`src/rtl/rs_alu_sched.sv`:
```
// rs_alu_sched: ALU reservation-station scheduler.
// It allocates the lowest free RS line on issue. It keeps an age matrix so it can
// dispatch the oldest operand-ready line to the single ALU. It then runs the
// IDLE -> EXEC -> RESULT sequence through execute and CDB broadcast and frees the line.
//
// state  | meaning
// IDLE   | waiting for a ready line; picks the oldest and latches fu_sel
// EXEC   | ALU busy on fu_sel; fu_start pulses on the first cycle
// RESULT | result held; requesting the CDB until granted, then free the line
module rs_alu_sched #(
  parameter int           N        = 4,
  parameter int           IW       = $clog2(N),
  parameter logic [7:0]   TAG_BASE = 8'h10
) (
  input  logic          clk,
  input  logic          rst,
  input  logic          flush,
  input  logic          issue_req,
  output logic          issue_ack,
  output logic [N-1:0]  line_issue,
  output logic          rs_full,
  input  logic [N-1:0]  line_busy,
  input  logic [N-1:0]  line_ready,
  output logic [N-1:0]  line_taken,
  output logic          fu_start,
  output logic [IW-1:0] fu_sel,
  input  logic          fu_done,
  output logic          cdb_req,
  input  logic          cdb_grant,
  output logic [7:0]    cdb_tag
);

  typedef enum logic [1:0] {IDLE, EXEC, RESULT} state_t;

  state_t         state;
  logic           start_q;
  logic [IW-1:0]  issue_idx;
  logic [IW-1:0]  pick_idx;
  logic [N-1:0]   rdy;
  logic [N-1:0]   cand;
  // older[j][i] set means line j was issued before line i
  logic [N-1:0]   older [N];

  assign rs_full = &line_busy;
  assign issue_ack = issue_req & ~rs_full & ~flush;
  assign line_issue = issue_ack ? ({{(N-1){1'b0}}, 1'b1} << issue_idx) : '0;
  assign cdb_tag = TAG_BASE + {{(8-IW){1'b0}}, fu_sel};

  // The registered state alone decides these outputs; flush forces them off in its own cycle.
  assign fu_start = start_q & ~flush;
  assign cdb_req = (state == RESULT) & ~flush;
  assign line_taken = (cdb_req & cdb_grant) ? ({{(N-1){1'b0}}, 1'b1} << fu_sel) : '0;

  // Find the lowest-index free line for allocation.
  always_comb begin
    issue_idx = '0;
    for (int i = N - 1; i >= 0; i--) begin
      if (!line_busy[i]) issue_idx = IW'(i);
    end
  end

  // Pick the ready line that no other ready line is older than.
  always_comb begin
    rdy = line_ready & line_busy;
    cand = rdy;
    for (int i = 0; i < N; i++) begin
      for (int j = 0; j < N; j++) begin
        if (rdy[j] && older[j][i]) cand[i] = 1'b0;
      end
    end
    pick_idx = '0;
    for (int i = N - 1; i >= 0; i--) begin
      if (cand[i]) pick_idx = IW'(i);
    end
  end

  // Age matrix: a newly issued line is younger than every line busy in its issue cycle.
  always_ff @(posedge clk or posedge rst) begin
    if (rst) begin
      for (int i = 0; i < N; i++) older[i] <= '0;
    end else if (flush) begin
      for (int i = 0; i < N; i++) older[i] <= '0;
    end else if (issue_ack) begin
      older[issue_idx] <= '0;
      for (int j = 0; j < N; j++) begin
        if (j != int'(issue_idx)) older[j][issue_idx] <= line_busy[j];
      end
    end
  end

  // Dispatch FSM. fu_sel is only updated in IDLE, so it stays stable through EXEC and RESULT.
  always_ff @(posedge clk or posedge rst) begin
    if (rst) begin
      state   <= IDLE;
      fu_sel  <= '0;
      start_q <= 1'b0;
    end else if (flush) begin
      state   <= IDLE;
      start_q <= 1'b0;
    end else begin
      start_q <= 1'b0;
      case (state)
        IDLE: begin
          if (|rdy) begin
            fu_sel  <= pick_idx;
            start_q <= 1'b1;
            state   <= EXEC;
          end
        end
        EXEC: begin
          if (fu_done) state <= RESULT;
        end
        RESULT: begin
          if (cdb_grant) state <= IDLE;
        end
        default: state <= IDLE;
      endcase
    end
  end

endmodule

```
`config.mk`:
```
export PLATFORM = asap7
export DESIGN_NAME = rs_alu_sched
export DESIGN_NICKNAME = d
export VERILOG_FILES = /design/src/rtl/rs_alu_sched.sv
export SDC_FILE = /design/constraint.sdc
export NUM_CORES = 1
export LEC_CHECK = 0
export ABC_AREA = 1
export BUFFER_PORTS_ARGS = -buffer_cell BUFx2_ASAP7_75t_R
export CORE_ASPECT_RATIO = 1.4
export CORE_MARGIN = 1.5
export CORE_UTILIZATION = 50
export CORNER = BC
export CTS_CLUSTER_SIZE = 25
export DETAILED_ROUTE_END_ITERATION = 10
export PLACE_DENSITY = 0.77
export SLEW_MARGIN = 20
export SYNTH_ARGS = -nofsm -noshare
export SYNTH_HDL_FRONTEND = slang
export SYNTH_SLANG_ARGS = --single-unit
```
`constraint.sdc`:
```
# times in ps, capacitances in fF
create_clock -name clk -period 429 [get_ports clk]
set_clock_uncertainty 5 [all_clocks]
set_input_delay 85.8 -clock clk [delete_from_list [all_inputs] [get_ports clk]]
set_output_delay 85.8 -clock clk [all_outputs]
set_load 3 [all_outputs]
```
After elaboration in Yosys (flattened, before gate mapping). Cells that the tools add are included.

Bits in registers: 21. Bits in latches: 0. RAM bits: 0. ROM bits: 0. Memories: 0.

$add $sub $neg: 1. Multiply operators: 0. Div/mod/pow operators: 0. Magnitude comparators: 4. Equality and inequality tests: 8. Shift operators: 2. Muxes and demuxes: 48. Bitwise operators: 11. Reductions and logical operators: 25.

Operators with widths (number): 2-to-1 mux 16 bit (2); 2-to-1 mux 4 bit (7); 2-to-1 mux 2 bit (12); 2-to-1 mux 1 bit (20); logical AND 1 bit (18); AND 16 bit (1); bitwise mux 4 bit (4); NOT 16 bit (1); inequality test 3 bit (second input constant) (3); demux 4 bit (select 2 bit) (1); left shift 1 x 2 -> 4 bit (first input constant) (2); adder 5 x 2 -> 6 bit (first input constant) (1); case mux 2 bit (3 select lines) (1); AND reduction 3 bit (2); AND 1 bit (5); AND 4 bit (1); inequality test 2 bit (first input constant) (2); AND reduction 4 bit (1); nonzero test 2 bit (2); OR reduction 4 bit (1); >= comparator 3 bit (second input constant) (1); less-than comparator 2 x 3 -> 1 bit (second input constant) (1); less-than comparator 3 x 1 -> 1 bit (second input constant) (1); NOT 2 -> 3 bit (1); 7 further kinds (8).

Depth between registers and ports, before layout.
Word-level depth: 15. Gate-level depth with buffers: 8. Gate-level depth less buffers: 7.

Worst setup path before layout. OpenSTA, ideal clock, no wires.

Path kind: input port to output port. From: in line_busy[3]. To: out line_issue[2]. Data arrival time: 194.7 ps. Required time: 338.2 ps. Slack: 143.5 ps. Stages on the path: 6. Path through: BUFx3 -> NAND2x2 -> OAI21x1 -> NOR2x2 -> NAND2x2 -> INVx3.

Elaborated cells on any way between the ends: 10. Classes of those cells: shift: 1; mux: 5; bitwise: 3; reduce/logical: 1.

RTL lines: start, declared (RTL line 22) `input logic [N-1:0] line_busy,`; AND reduction 4 bit (RTL line 44) `assign rs_full = &line_busy;`; NOT 1 bit (RTL line 45) `assign issue_ack = issue_req & ~rs_full & ~flush;`; AND 1 bit (2 in series) (RTL line 45); named net issue_ack (RTL line 19) `output logic issue_ack,`; 2-to-1 mux 4 bit (RTL line 46) `assign line_issue = issue_ack ? ({{(N-1){1'b0}}, 1'b1} << issue_idx) : '0;`; end, declared (RTL line 20) `output logic [N-1:0] line_issue,`.

The timed path passes the listed nets, and every way through them passes these cells.

Final worst setup path.
From: in line_busy[0]. To: out line_issue[3].

Cells in the longest elaborated chain, start to end: 5. Elaborated cells on any way between the ends: 7. Classes of those cells: shift: 1; mux: 2; bitwise: 3; reduce/logical: 1.

RTL lines (RTL line): AND reduction 4 bit (44); NOT 1 bit (45); AND 1 bit (2 in series) (45); 2-to-1 mux 4 bit (*) (46).

Every way passes the cells marked *; elsewhere a longest branch is shown, timed or not.

==> results.md <==
* Footprint of the multi-input gates at 12.8 µm²
* Worst-path clk slew at 27 ps
* Final-report hold violation count at 0
* 1st-iter DRT viols at between 40 and 50
* Sequential fraction of the synthesis area at roughly 33%
* Detail Placement HPWL at approximately 380 µm
* Synth Cell Area at around 24 µm²
* Hold crit path type: reg -> reg
* Synth Warn # at 1
* Slew headroom at 58.7%
* Hold path cells at 1
* Area of the core at between 40 and 50 µm²
* Residual DRC count at 0
* Post-detailed-routing wire length at ~450 µm
* Setup TNS at 0 ps
* Vias in the first global route at roughly 1600
* Most frequent cells in the layout: 37 x NOR2x1, 33 x BUFx2, 28 x INVx1, 22 x TIEHIx1, 21 x DFFASRHQNx1
* Number of library cell types mapped by synthesis at 30
* Worst EP arrival at ~240 ps
* Synth top area share at 33.5%
* Worst-Skew Late Latency at roughly 36 ps
* Initial Util at between 50 and 60%
* Layout area overhead at 15.5%
* # fillers at roughly 300
* Int Pwr at roughly 0.083 mW
* DR WL/cell at 1.55 µm
* Switching power at 0.0673 mW
* Row cnt at 29
* CTS Root Cell: BUFx2
* First-pass GRT wire length at about 710 µm
* Final GP Congestion at 0.533
* Sink Count at 21
* Worst setup SP type: primary input
* Total CTS buffers at 3
* Worst Path Max Fanout at 10
* Layout Nets at between 200 and 250
* Total GRT Usage at under 10%
* Area contributors post-synth: DFFASRHQNx1 33%, NOR2x1 14%, NAND2x1 7.4%
* Resized cells post-CTS at 0
* PortBufs at 29
* Reg power frac at a little under two fifths
* Largest net degree at the start of global routing at 22
* R2R cell count at 5
* Fraction of layout cells with a size suffix above 1 at 23.2%
* # H-tree levels at 1
* Final setup viols at 0
* Outcome: completed
* Hold Buf Count CTS at 0
* Fin crit share at 76.5%
* Most common cell after layout, fill and taps aside: NOR2x1
* Worst slew pin tran at 132 ps
* Crit Path Category: in -> out
* Pleak at roughly 13 nW
* Number of vias per cell at 5.50
* Pwr Density at between 5000 and 6000 mW/mm²
* Register Area at between 7 and 8 µm²
* RSZ-0062 raised after global routing: false
* Clock share of power at about a quarter
* Util after Layout at 60.7%
* Clock Path Buffers at 2
* Die W at 8.83 µm
* # Post-CTS Setup Buffers at 0
* Total die area at about 99 µm²
* Syn_area_per_cell at approximately 0.13 µm²
* Minimum clock period at 328 ps
* WP data required at between 300 and 400 ps
* Net Sw Frac at between 40% and 50%
* Final ANT Viol Nets at 0
* #FFs+latches synth at 21
* Slew Limit Fails at 0
* CTS tree: built
* Max Clk Rate at 3050 MHz
* Cell taking the most area after synthesis: DFFASRHQNx1
* Max Cap Viol at 0
* Max VDD drop at 2.22 mV
* Mapped Cells at about 190
* Combinational share of power at a little under two fifths
* Overall die height at 11.2 µm
* Detailed-route via count at between 1500 and 2000
* # IOs at 36
* CP Capture Type: output port
* Antenna Cells at 0
* Grt ovf at 0
* DR pass1 iterations at 2
==> worst paths after layout <==
| kind | from | endpoint | slack, ps |
|---|---|---|---|
| max in group asynchronous | rst | older[8] | 324 |
| min in group asynchronous | rst | fu_sel[1] | 72 |
| worst min register to register | older[12] | older[12] | 37 |
| worst max-delay path | line_busy[0] | line_issue[3] | 101 |
| worst max register to register | state[1] | fu_sel[1] | 277 |
| worst min-delay path | older[12] | older[12] | 37 |
==> Yosys cell counts <==
cell type	n
AND2x2	3
AND2x4	1
AND3x1	8
AO21x1	4
AO21x2	2
AO22x1	1
AO31x2	1
AOI21x1	6
AOI221x1	1
BUFx12f	2
BUFx2	9
BUFx3	2
BUFx6f	1
DFFASRHQNx1	21
INVx1	28
INVx2	2
INVx3	1
NAND2x1	20
NAND2x2	4
NAND3x1	10
NOR2x1	37
NOR2x2	1
OA211x2	1
OA21x2	4
OAI21x1	12
OAI22x1	3
OR2x4	1
OR4x1	1
TIEHIx1	1
TIELOx1	1
==> worst max-delay path: stages <==
cell     delay (ps)
BUFx2            27
NAND2x2          17
OAI21x1          31
NOR2x2           29
AND2x4           24
BUFx2            17
==> sequential cells by signal, summed over array words and instances (netlist names) <==
register,cells
start_q,1
fu_sel,2
state,2
older,16
==> cell type report <==
cell class	count	area share [%]
clock buffer	4	1.06
tie	27	4.30
inverter	31	5.15
multi-input combinational	121	46.7
tap	58	6.15
timing repair buffer	29	7.69
sequential	21	29.0
==> metrics by stage <==
step | instance area (µm²) | instances | hold slack, ps | power (mW) | setup WS [ps]
floorplan | 24.9 | 214 | 34.9 | 0.108 | 143
global placement | 27.2 | 287 | 36.5 | 0.115 | 103
detailed placement | 27.2 | 287 | 36.5 | 0.116 | 103
CTS | 27.5 | 291 | 36.7 | 0.150 | 103
global route | 27.5 | 291 | 37.5 | 0.155 | 97.3
finish | 27.5 | 291 | 36.8 | 0.150 | 101
==> power groups by stage <==
stage	Clock (mW)	Combinational, mW	Sequential [mW]
global placement	0	0.0573	0.0580
detailed placement	0	0.0578	0.0581
CTS	0.0361	0.0578	0.0566
global route	0.0383	0.0602	0.0569
finish	0.0362	0.0573	0.0566
floorplan	0	0.0505	0.0576
==> logic make-up after synthesis <==
family / count (synthesis) / synth area share, %
AND/OR/NAND/NOR: 86 / 36.3
buffers and inverters: 45 / 12.3
AO/OA/AOI/OAI: 35 / 17.6
flip-flops: 21 / 33.5
other: 2 / 0.368
==> layer usage <==
metal  vias up  wire [µm]  global-route usage (%)
M3          82        248                    13.4
M2         853        150                    10.3
M5           0         22                    2.16
M7           -          0                       0
M6           0          0                       0
M4          22         30                    1.33
M1         643          -                       -
Note: power is estimated with default switching activity, not from simulation.
